`config.mk`:
```
export PLATFORM = ihp-sg13g2
export DESIGN_NAME = jtmikie_sndlatch
export DESIGN_NICKNAME = d
export VERILOG_FILES = /design/src/rtl/jtmikie_sndlatch.sv
export SDC_FILE = /design/constraint.sdc
export NUM_CORES = 1
export LEC_CHECK = 0
export CAP_MARGIN = 20
export CORE_ASPECT_RATIO = 1.2
export CORE_MARGIN = 35
export CORE_UTILIZATION = 45
export DETAILED_ROUTE_END_ITERATION = 10
export DONT_BUFFER_PORTS = 1
export PLACE_DENSITY_LB_ADDON = 0.12
export SYNTH_ARGS = -nofsm -noshare
export SYNTH_HDL_FRONTEND = slang
export SYNTH_SLANG_ARGS = --single-unit
```
`constraint.sdc`:
```
create_clock -name clk -period 2 [get_ports clk]
set_clock_uncertainty 0.2 [all_clocks]
set_input_delay 0.1 -clock clk [delete_from_list [all_inputs] [get_ports clk]]
set_output_delay 0.1 -clock clk [all_outputs]
set_load 0.01 [all_outputs]
```
`src/rtl/jtmikie_sndlatch.sv`:
```
// rtl/jtmikie_sndlatch.sv - main-to-sound command FIFO with auto re-triggered m2s_on pulses
// Head of the queue is presented as main_latch; each sound-CPU read re-arms the IRQ pulse.
module jtmikie_sndlatch #(
   parameter int AW        = 2,
   parameter int PULSE_LEN = 8
) (
   input  logic       clk,
   input  logic       rst,
   input  logic [7:0] cpu_dout,
   input  logic       latch_we,
   input  logic       trig_we,
   input  logic       trig_din,
   input  logic       snd_rd,
   output logic [7:0] main_latch,
   output logic       m2s_on,
   output logic       pending,
   output logic       full,
   output logic       ovf
);

   localparam int             DEPTH   = 2**AW;
   localparam int             PW      = $clog2(PULSE_LEN);
   localparam logic [AW:0]    CNT_MAX = (AW+1)'(DEPTH);
   localparam logic [PW-1:0]  PC_LAST = PW'(PULSE_LEN-1);

   typedef enum logic [1:0] {IDLE, FIRE, WAIT, GAP} state_t;

   logic [7:0]    r_mem [DEPTH];
   logic [AW-1:0] r_wr_ptr, r_rd_ptr;
   logic [AW:0]   r_cnt;
   logic [7:0]    r_last;
   logic          r_trg;
   state_t        r_state;
   logic [PW-1:0] r_pc;

   logic          w_full_now, w_empty, w_push, w_pop, w_drop, w_edge;
   logic [AW:0]   w_cnt_nxt;
   logic [AW-1:0] w_rd_nxt;
   logic [7:0]    w_head, w_latch_nxt;

   assign w_full_now = (r_cnt == CNT_MAX);
   assign w_empty    = (r_cnt == '0);
   assign w_pop      = snd_rd && !w_empty;
   // A full FIFO still accepts a push when a pop frees the slot in the same cycle
   assign w_push     = latch_we && (!w_full_now || snd_rd);
   assign w_drop     = latch_we && w_full_now && !snd_rd;
   assign w_edge     = trig_we && trig_din && !r_trg;
   assign w_rd_nxt   = w_pop ? r_rd_ptr + AW'(1) : r_rd_ptr;

   always_comb begin
      w_cnt_nxt = r_cnt;
      if (w_push && !w_pop)
         w_cnt_nxt = r_cnt + (AW+1)'(1);
      else if (!w_push && w_pop)
         w_cnt_nxt = r_cnt - (AW+1)'(1);
   end

   // When the only entry after the update is the one being pushed, bypass the memory
   always_comb begin
      w_head = r_mem[w_rd_nxt];
      if (w_push && w_cnt_nxt == (AW+1)'(1))
         w_head = cpu_dout;
      w_latch_nxt = r_last;
      if (w_cnt_nxt != '0)
         w_latch_nxt = w_head;
      else if (w_pop)
         w_latch_nxt = r_mem[r_rd_ptr];
   end

   always_ff @(posedge clk) begin
      if (!rst && w_push)
         r_mem[r_wr_ptr] <= cpu_dout;
   end

   always_ff @(posedge clk) begin
      if (rst) begin
         r_wr_ptr   <= '0;
         r_rd_ptr   <= '0;
         r_cnt      <= '0;
         r_last     <= 8'h00;
         r_trg      <= 1'b0;
         main_latch <= 8'h00;
         pending    <= 1'b0;
         full       <= 1'b0;
         ovf        <= 1'b0;
      end else begin
         if (w_push)
            r_wr_ptr <= r_wr_ptr + AW'(1);
         if (w_pop)
            r_last <= r_mem[r_rd_ptr];
         if (w_drop)
            ovf <= 1'b1;
         if (trig_we)
            r_trg <= trig_din;
         r_rd_ptr   <= w_rd_nxt;
         r_cnt      <= w_cnt_nxt;
         main_latch <= w_latch_nxt;
         pending    <= (w_cnt_nxt != '0);
         full       <= (w_cnt_nxt == CNT_MAX);
      end
   end

   always_ff @(posedge clk) begin
      if (rst) begin
         r_state <= IDLE;
         r_pc    <= '0;
         m2s_on  <= 1'b0;
      end else begin
         case (r_state)
            IDLE: begin
               m2s_on <= 1'b0;
               if (w_edge) begin
                  r_state <= FIRE;
                  r_pc    <= '0;
                  m2s_on  <= 1'b1;
               end
            end
            FIRE: begin
               if (r_pc == PC_LAST) begin
                  r_state <= WAIT;
                  r_pc    <= '0;
                  m2s_on  <= 1'b0;
               end else begin
                  r_pc <= r_pc + PW'(1);
               end
            end
            WAIT: begin
               m2s_on <= 1'b0;
               if (snd_rd) begin
                  r_pc    <= '0;
                  r_state <= (w_cnt_nxt != '0) ? GAP : IDLE;
               end
            end
            GAP: begin
               if (r_pc == PC_LAST) begin
                  r_state <= FIRE;
                  r_pc    <= '0;
                  m2s_on  <= 1'b1;
               end else begin
                  r_pc <= r_pc + PW'(1);
               end
            end
            default: begin
               r_state <= IDLE;
               r_pc    <= '0;
               m2s_on  <= 1'b0;
            end
         endcase
      end
   end

endmodule

```
==> impl_metrics.tcl, run 1 <==
set metrics [dict create \
    cp_max_fo 8 \
    drc_errors 0 \
    syn_area_um2 6162 \
    cap_violations 0 \
    clk_pin_slew_ns 0.03 \
    dp_hpwl_mm 7.481 \
    drt_wl_total_mm 10.92 \
    drv_slew 0 \
    tap-cell-count 0 \
    ys_ff_latch 65 \
    r2r-end "r_last[0]" \
    instances_no_fill 424 \
    rows 33 \
    n_antenna_cell 0 \
    maxSlewHeadroom_pct 81.09 \
    synth_cell_types 31 \
    max_freq_mhz 526.8 \
    min_from "latch_we" \
    rsz0062_at_grt "false" \
    place_area_um2 6497 \
    critPathLaunchType "input port" \
    ff2ff_setup_slack_ns 0.18 \
    status "finished, violations left" \
    placement.io_buffers 0 \
    hold_end "main_latch[4]" \
    hold_viol_final 0 \
    r2r_cells 5 \
    grt_pass1_vias 2525 \
    setup_violations 0 \
    worstPathArrival_ns 1.90 \
    grt_overflow_total 0 \
    first_iter_violations 174 \
    r2r_start "r_rd_ptr[0]" \
    mostFrequentLayoutCells "65 x dfrbpq_1, 65 x tiehi, 49 x mux2_1" \
    avgSynthCellArea_um2 19.94 \
    die_w_um 176.8 \
    fp.dieArea_um2 35040 \
    holdWs_ns 0.02912 \
    finish.utilization_pct 54.91 \
    syn_inst 309 \
    drv_fanout 1 \
    hp-class "input port to register" \
    syn2layout_area_growth_pct 18.46 \
    path_class "input port to register" \
    fin_area_um2 7299 \
    cts_buffer_depth 2 \
    layout.nets 425 \
    finalCritPeriodShare_pct 94.90 \
    ioPinCount 26 \
    drt-pass1-iter-count 4 \
    antenna_left 0 \
    synth-warning-count 1 \
    h-tree-depth 4 \
    dr_total_vias 2461 \
    grt_max_degree 26 \
    wl_per_cell_um 25.75 \
    worst_ep_required_time_ns 2.00 \
    layout-drive-gt1-share_pct 6.132 \
    root_buffer "buf_4" \
    yosysSeqAreaShare_pct 51.68 \
    vias_per_cell 5.804 \
    track_usage_pct 4.221 \
    p_leak_uw 0.4147 \
    antenna_found_initial 0 \
    fp.dieH_um 198.2 \
    insertion_delay_ns 0.33 \
    worst_setup_path_end_kind "register" \
    fin_crit_ns 1.898 \
    failed_checks "max-fanout violations" \
    worstMarginPinSlew_ns 0.4743 \
    numCtsBuffers 17 \
    place_congestion 0.4660 \
    tns_ns 0 \
    cts_tree "built" \
    p_per_area_nw_per_um2 514.0 \
    grt_pass1_wl_mm 16.67 \
    hold_depth 3 \
    dp_cells 367 \
    coreArea_um2 13290 \
    irDropWorstVdd_uv 4490 \
    start_util_pct 46.36 \
    numClockSinks 65 \
]
==> sequential cells by signal, summed over array words and instances (netlist names) <==
signal and flops:
r_last 8, r_trg 1, r_mem 32, m2s_on 1
main_latch 8, r_wr_ptr 2, full 1, ovf 1
pending 1, r_cnt 3, r_state 2, r_rd_ptr 2
r_pc 3
==> final cells by class <==
cell class	count	area, µm²
sequential	65	3184
multi-input combinational	217	2705
tie	65	471.7
inverter	6	34.47
timing repair buffer	39	430.0
clock buffer	17	391.9
fill	722	5993
clock inverter	15	81.65
==> how the worst max path moves through the flow <==
stage                    end  slack, ns        start  cells after the start
2_1_floorplan  main_latch[6]       0.59  r_rd_ptr[0]                      9
3_3_place_gp   main_latch[7]       0.35  r_rd_ptr[0]                      7
3_5_place_dp   main_latch[2]       0.35  r_rd_ptr[0]                      7
4_1_cts           r_state[0]       0.19       snd_rd                      8
5_1_grt           r_state[0]       0.03     latch_we                      9
6_report          r_state[0]       0.10     latch_we                      9
==> repair_timing <==
| action | in CTS | in global routing |
|---|---|---|
| hold buffers | 16 | 0 |
| hold endpoints to repair | 65 | 0 |
| setup endpoints to repair | 0 | 1 |
| gates resized for setup | 0 | 1 |
| setup buffers | 0 | 2 |
==> per-layer routing <==
layer | part of all wire [%] | GRT usage, % | routed length, µm
Metal2 | 52 | 10.05 | 5669
Metal3 | 45 | 7.083 | 4915
Metal4 | 3.0 | 0.03750 | 331
Metal5 | 0 | 0 | 0
==> power by group <==
part / total, µW / internal, µW / switching [µW]
clock network: 1020 / 624 / 396
registers: 2240 / 2110 / 133
logic: 491 / 291 / 200
==> critical path: stages <==
cell           delay [ns]
dlygate4sd3_1        0.47
buf_2                0.17
buf_1                0.18
nand4_1              0.20
o21ai_1              0.17
nand3b_1             0.13
nand3_1              0.06
dlygate4sd3_1        0.37
a21oi_1              0.06
==> cell usage after synthesis (all sizes together) <==
cell / n / area share (%)
nor2b: 13 / 2.0
xor2: 1 / 0.24
and2: 1 / 0.15
or3: 3 / 0.62
nor3: 8 / 1.8
mux2: 49 / 14
nand4: 1 / 0.18
nand3b: 5 / 1.0
xnor2: 4 / 0.94
tiehi: 1 / 0.12
dfrbpq: 65 / 52
nand2b: 5 / 0.74
o21ai: 20 / 2.9
a22oi: 1 / 0.18
buf: 20 / 3.7
nor2: 33 / 3.9
a21oi: 19 / 2.8
nand2: 26 / 3.1
nand3: 5 / 0.74
mux4: 8 / 4.9
a221oi: 11 / 2.6
or2: 3 / 0.44
inv: 6 / 0.56
and3: 1 / 0.21
==> cell families (layout without fill, tap and decap cells) <==
group	count (synthesis)	count (layout)	share of synthesized area (%)
AO/OA/AOI/OAI	51	51	8.509
XOR/XNOR	5	5	1.178
buffers and inverters	26	77	4.299
flip-flops	65	65	51.68
multiplexers	57	57	19.38
other	1	65	0.1178
AND/OR/NAND/NOR	104	104	14.84
==> stage by stage <==
| stage | total power (µW) | worst slack, ns |
|---|---|---|
| after floorplan | 2608 | 0.5932 |
| after global placement | 2696 | 0.3540 |
| after detailed placement | 2704 | 0.3493 |
| after CTS | 3778 | 0.1877 |
| after global routing | 3905 | 0.02567 |
| final | 3752 | 0.1019 |
Power figures use the tool's default switching activity.
==> inputs of run 2 (changes only) <==
--- a/config.mk
+++ b/config.mk
@@ -8,7 +8,7 @@
 export CAP_MARGIN = 20
 export CORE_ASPECT_RATIO = 1.2
 export CORE_MARGIN = 35
-export CORE_UTILIZATION = 45
+export CORE_UTILIZATION = 57
 export DETAILED_ROUTE_END_ITERATION = 10
 export DONT_BUFFER_PORTS = 1
 export PLACE_DENSITY_LB_ADDON = 0.12
==> impl_metrics.tcl, run 2 (synthesized netlist as in run 1, its figures left out) <==
set metrics [dict create \
    layout-drive-gt1-share_pct 7.407 \
    worst_ep_required_time_ns 2.01 \
    first_iter_violations 140 \
    max_freq_mhz 514.2 \
    grt_pass1_wl_mm 16.46 \
    drv_fanout 1 \
    numClockSinks 65 \
    syn2layout_area_growth_pct 19.91 \
    coreArea_um2 10370 \
    worstPathArrival_ns 1.95 \
    rsz0062_at_grt "true" \
    fp.dieArea_um2 30330 \
    seqPwrFrac_pct 59.9 \
    layout.nets 433 \
    largest_reg_flops 32 \
    failed_checks "max-fanout violations" \
    cp_max_fo 8 \
    dp_hpwl_mm 7.501 \
    fillCellCount 466 \
    hold_viol_final 0 \
    antenna_left 0 \
    worst_path_max_delay_cell "dlygate4sd3_1" \
    grt_max_degree 26 \
    worstMarginPinSlew_ns 0.4597 \
    largest-register "r_mem" \
    cts_tree "built" \
    grt_overflow_total 0 \
    power_uw 3748 \
    p_int_uw 3027 \
    multiInputGateArea_um2 2705 \
    tns_ns 0 \
    setup_violations 0 \
    drv_slew 0 \
    combinationalPowerShare_pct 13.4 \
    fin_crit_ns 1.945 \
    clk_pin_slew_ns 0.03 \
    holdWs_ns 0.02644 \
    die_w_um 164.9 \
    wl_per_cell_um 25.09 \
    path_class "input port to register" \
    largestRegisters "r_mem x32, main_latch x8, r_last x8" \
    insertion_delay_ns 0.33 \
    worst_setup_path_end_kind "register" \
    h-tree-depth 4 \
    p_per_area_nw_per_um2 507.3 \
    status "finished, violations left" \
    p_clk_share_pct 26.7 \
    path_buf_inv 5 \
    hp-class "input port to register" \
    tap-cell-count 0 \
    drc_errors 0 \
    grt_pass1_vias 2486 \
    critPathLaunchType "input port" \
    vias_per_cell 5.715 \
    dr_total_vias 2469 \
    root_buffer "buf_4" \
    fp.dieH_um 183.9 \
    antenna_found_initial 1 \
    p_leak_uw 0.2318 \
    maxSlewHeadroom_pct 81.67 \
    placement.io_buffers 0 \
    path_delay_family "buffers and inverters" \
    place_congestion 0.4864 \
    regArea_um2 3184 \
    ioPinCount 26 \
    irDropWorstVdd_uv 5357 \
    drt-pass1-iter-count 4 \
    n_antenna_cell 0 \
    switching_share_pct 19.22 \
    start_util_pct 59.44 \
    slowest_delay_ns 0.37 \
    path_cells "dlygate4sd3_1, buf_1, buf_2, buf_1, nand4_1, o21ai_1, nand3b_1, nand3_1, dlygate4sd3_1, a21oi_1" \
    cap_violations 0 \
    finalCritPeriodShare_pct 97.24 \
    track_usage_pct 4.924 \
    rows 29 \
    numCtsBuffers 17 \
    cts_buffer_depth 2 \
    drt_wl_total_mm 10.84 \
    mostFrequentLayoutCells "65 x dfrbpq_1, 65 x tiehi, 49 x mux2_1" \
    p_sw_uw 720.4 \
]
-- run 2: cell count changes in the layout (fill, tap and decap cells not counted), sizes merged --
cell  delta
buf      +8
-- run 2: power groups by stage --
stage               clock network (µW)  registers [µW]  logic [µW]
floorplan                            0            2210         403
global placement                     0            2260         435
detailed placement                   0            2270         446
CTS                               1020            2250         492
global route                      1080            2270         545
finish                            1000            2240         502
-- run 2: per-layer routing --
metal	routed length [µm]	global-route usage, %	part of all wire [%]
Metal5	32	0	0.30
Metal4	389	0	3.6
Metal3	4904	7.905	45
Metal2	5512	12.19	51
-- run 2: worst paths after layout --
check,slack (ns),cells after the start,startpoint,end
max,0.06,10,latch_we,r_state[0]
min,0.03,3,latch_we,main_latch[6]
max reg2reg,0.06,8,r_cnt[0],r_state[0]
min reg2reg,0.11,2,r_last[6],r_last[6]
-- run 2: repair_timing --
action / CTS / global route
setup buffers: 0 / 6
hold buffers: 16 / 0
endpoints found under the setup margin: 0 / 8
hold endpoints to repair: 65 / 0
resized for setup: 0 / 1
-- run 2: final cells by class --
cell class / instances / area share [%]
Sequential cell: 65 / 43.10
Multi-Input combinational cell: 217 / 36.62
Timing Repair Buffer: 47 / 7.024
Tie cell: 65 / 6.385
Clock buffer: 17 / 5.305
Clock inverter: 15 / 1.105
Inverter: 6 / 0.4666
-- run 2: worst reg2reg max path, stage delays in order, from the launching register on --
cell           delay [ns]
dfrbpq_1             0.23
buf_1                0.18
nor2b_2              0.22
nand4_1              0.23
o21ai_1              0.15
nand3b_1             0.12
nand3_1              0.06
dlygate4sd3_1        0.37
a21oi_1              0.06
-- run 2: per-stage QoR --
step	std cells	worst slack (ns)	instance area, µm²	utilization, %
2_1_floorplan	373	0.5932	6626	-
3_3_place_gp	369	0.3110	6541	63.10
3_5_place_dp	369	0.2212	6541	63.10
4_1_cts	417	0.05013	7276	70.19
5_1_grt	432	-0.09334	7388	71.28
6_report	432	0.05510	7388	71.28
==> inputs of run 3 (changes only) <==
==> constraint.sdc (replaced) <==
create_clock -name clk -period 2 [get_ports clk]
set_clock_uncertainty 0.2 [all_clocks]
set_input_delay 0.2 -clock clk [delete_from_list [all_inputs] [get_ports clk]]
set_output_delay 0.2 -clock clk [all_outputs]
set_load 0.01 [all_outputs]
==> impl_metrics.tcl, run 3 (synthesized netlist as in run 1, its figures left out) <==
set metrics [dict create \
    cts_tree "built" \
    p_leak_uw 0.2325 \
    path_delay_family "buffers and inverters" \
    syn2layout_area_growth_pct 19.26 \
    mostFrequentLayoutCells "65 x dfrbpq_1, 65 x tiehi, 49 x mux2_1" \
    drv_slew 0 \
    worst_setup_path_end_kind "register" \
    rsz0062_at_grt "false" \
    insertion_delay_ns 0.34 \
    worst_ep_required_time_ns 2.02 \
    drv_fanout 1 \
    coreArea_um2 10370 \
    cap_violations 0 \
    status "finished, violations left" \
    tap-cell-count 0 \
    fin_area_um2 7348 \
    ioPinCount 26 \
    p_per_area_nw_per_um2 510.8 \
    drc_errors 0 \
    h-tree-depth 4 \
    grt_overflow_total 0 \
    slowest_delay_ns 0.35 \
    max_freq_mhz 538.0 \
    drt_wl_total_mm 10.95 \
    grt_pass1_wl_mm 16.55 \
    wl_metal4_um 210 \
    failed_checks "max-fanout violations" \
    ff2ff_setup_slack_ns 0.27 \
    tns_ns 0 \
    dr_total_vias 2447 \
    fp.dieArea_um2 30330 \
    grt_pass1_vias 2494 \
    wl_metal2_mm 5.893 \
    worstPathArrival_ns 1.88 \
    path_class "input port to register" \
    top_layer "Metal4" \
    worst_path_max_delay_cell "dlygate4sd3_1" \
    vias_per_cell 5.704 \
    drt-pass1-iter-count 4 \
    place_ws_ns 0.2400 \
    start_util_pct 59.44 \
    r2r_cells 8 \
    cts_buffer_depth 2 \
    hold_end "r_last[1]" \
    wl_metal3_mm 4.848 \
    place_congestion 0.4863 \
    min_from "snd_rd" \
    critPathLaunchType "input port" \
    worstMarginPinSlew_ns 0.4614 \
    hold_viol_final 0 \
    fp.dieH_um 183.9 \
    track_usage_pct 4.983 \
    antenna_left 0 \
    largest-register "r_mem" \
    dp_hpwl_mm 7.488 \
    cp_max_fo 8 \
    hp-class "input port to register" \
    irDropWorstVdd_uv 4694 \
    fin_crit_ns 1.859 \
    numClockSinks 65 \
    largestRegisters "r_mem x32, main_latch x8, r_last x8" \
    r2r-end "main_latch[5]" \
    hold_depth 3 \
    wl_per_cell_um 25.53 \
    fillCellCount 477 \
    n_antenna_cell 0 \
    path_buf_inv 5 \
    place_area_um2 6541 \
    numCtsBuffers 17 \
    path_cells "dlygate4sd3_1, buf_1, buf_2, buf_1, nand4_1, o21ai_1, nor2_2, buf_1, nor2_1, nor2_1" \
    layout-drive-gt1-share_pct 7.459 \
    rows 29 \
    first_iter_violations 116 \
    layout.nets 430 \
    grt_max_degree 26 \
    die_w_um 164.9 \
    r2r_start "r_cnt[0]" \
    finalCritPeriodShare_pct 92.94 \
    largest_reg_flops 32 \
    maxSlewHeadroom_pct 81.60 \
    antenna_found_initial 0 \
    setup_violations 0 \
    fin_ws_ns 0.1411 \
    path_common_cell "buf_1" \
    root_buffer "buf_4" \
    clk_pin_slew_ns 0.03 \
    placement.io_buffers 0 \
]
## run 3: changes by cell type in the layout (fill, tap and decap cells not counted)
cell | previous run | this run
buf_1 | 24 | 23
dlygate4sd3_1 | 16 | 14
## run 3: tightest hold or removal path, delay by kind of cell
kind            cells  cell delay [ns]
compound gates      1             0.09
simple gates        2             0.22
## run 3: report_power, final
part / switching (µW) / internal [µW]
clock network: 393 / 625
registers: 136 / 2110
logic: 206 / 286
total: 735 / 3020
## run 3: stage by stage
step	hold WS, ns	utilization, %	power [µW]	cells
floorplan	0.08085	-	2608	373
global placement	0.08282	63.10	2694	369
detailed placement	0.08302	63.10	2711	369
CTS	0.04306	69.88	3759	415
global route	0.08362	70.89	3900	429
finish	0.04465	70.89	3754	429
## run 3: routing by layer
| metal | GRT usage (%) | vias up |
|---|---|---|
| Metal1 | - | 1311 |
| Metal2 | 12.13 | 1092 |
| Metal3 | 8.163 | 44 |
| Metal4 | 0 | 0 |
| Metal5 | 0 | - |
## run 3: worst max-delay path by stage
stage / startpoint / to / slack, ns / depth (start not counted)
after floorplan: r_rd_ptr[0] / main_latch[6] / 0.59 / 9
after global placement: r_cnt[2] / main_latch[7] / 0.31 / 7
after detailed placement: r_cnt[2] / main_latch[3] / 0.24 / 7
after CTS: snd_rd / main_latch[3] / 0.04 / 8
after global routing: latch_we / main_latch[5] / 0.05 / 10
final: latch_we / main_latch[5] / 0.14 / 10
## run 3: cell type report
type,instances,area [µm²],area share (%)
timing repair buffer,44,479.0,6.519
clock inverter,15,81.65,1.111
clock buffer,17,391.9,5.333
tie,65,471.7,6.420
multi-input combinational,217,2705,36.81
inverter,6,34.47,0.4691
sequential,65,3184,43.33
## run 3: what timing repair did
action,4_1_cts,5_1_grt
hold endpoints to repair,65,0
setup buffers,0,5
setup endpoints to repair,0,6
hold buffers,14,0
resized for setup,0,1
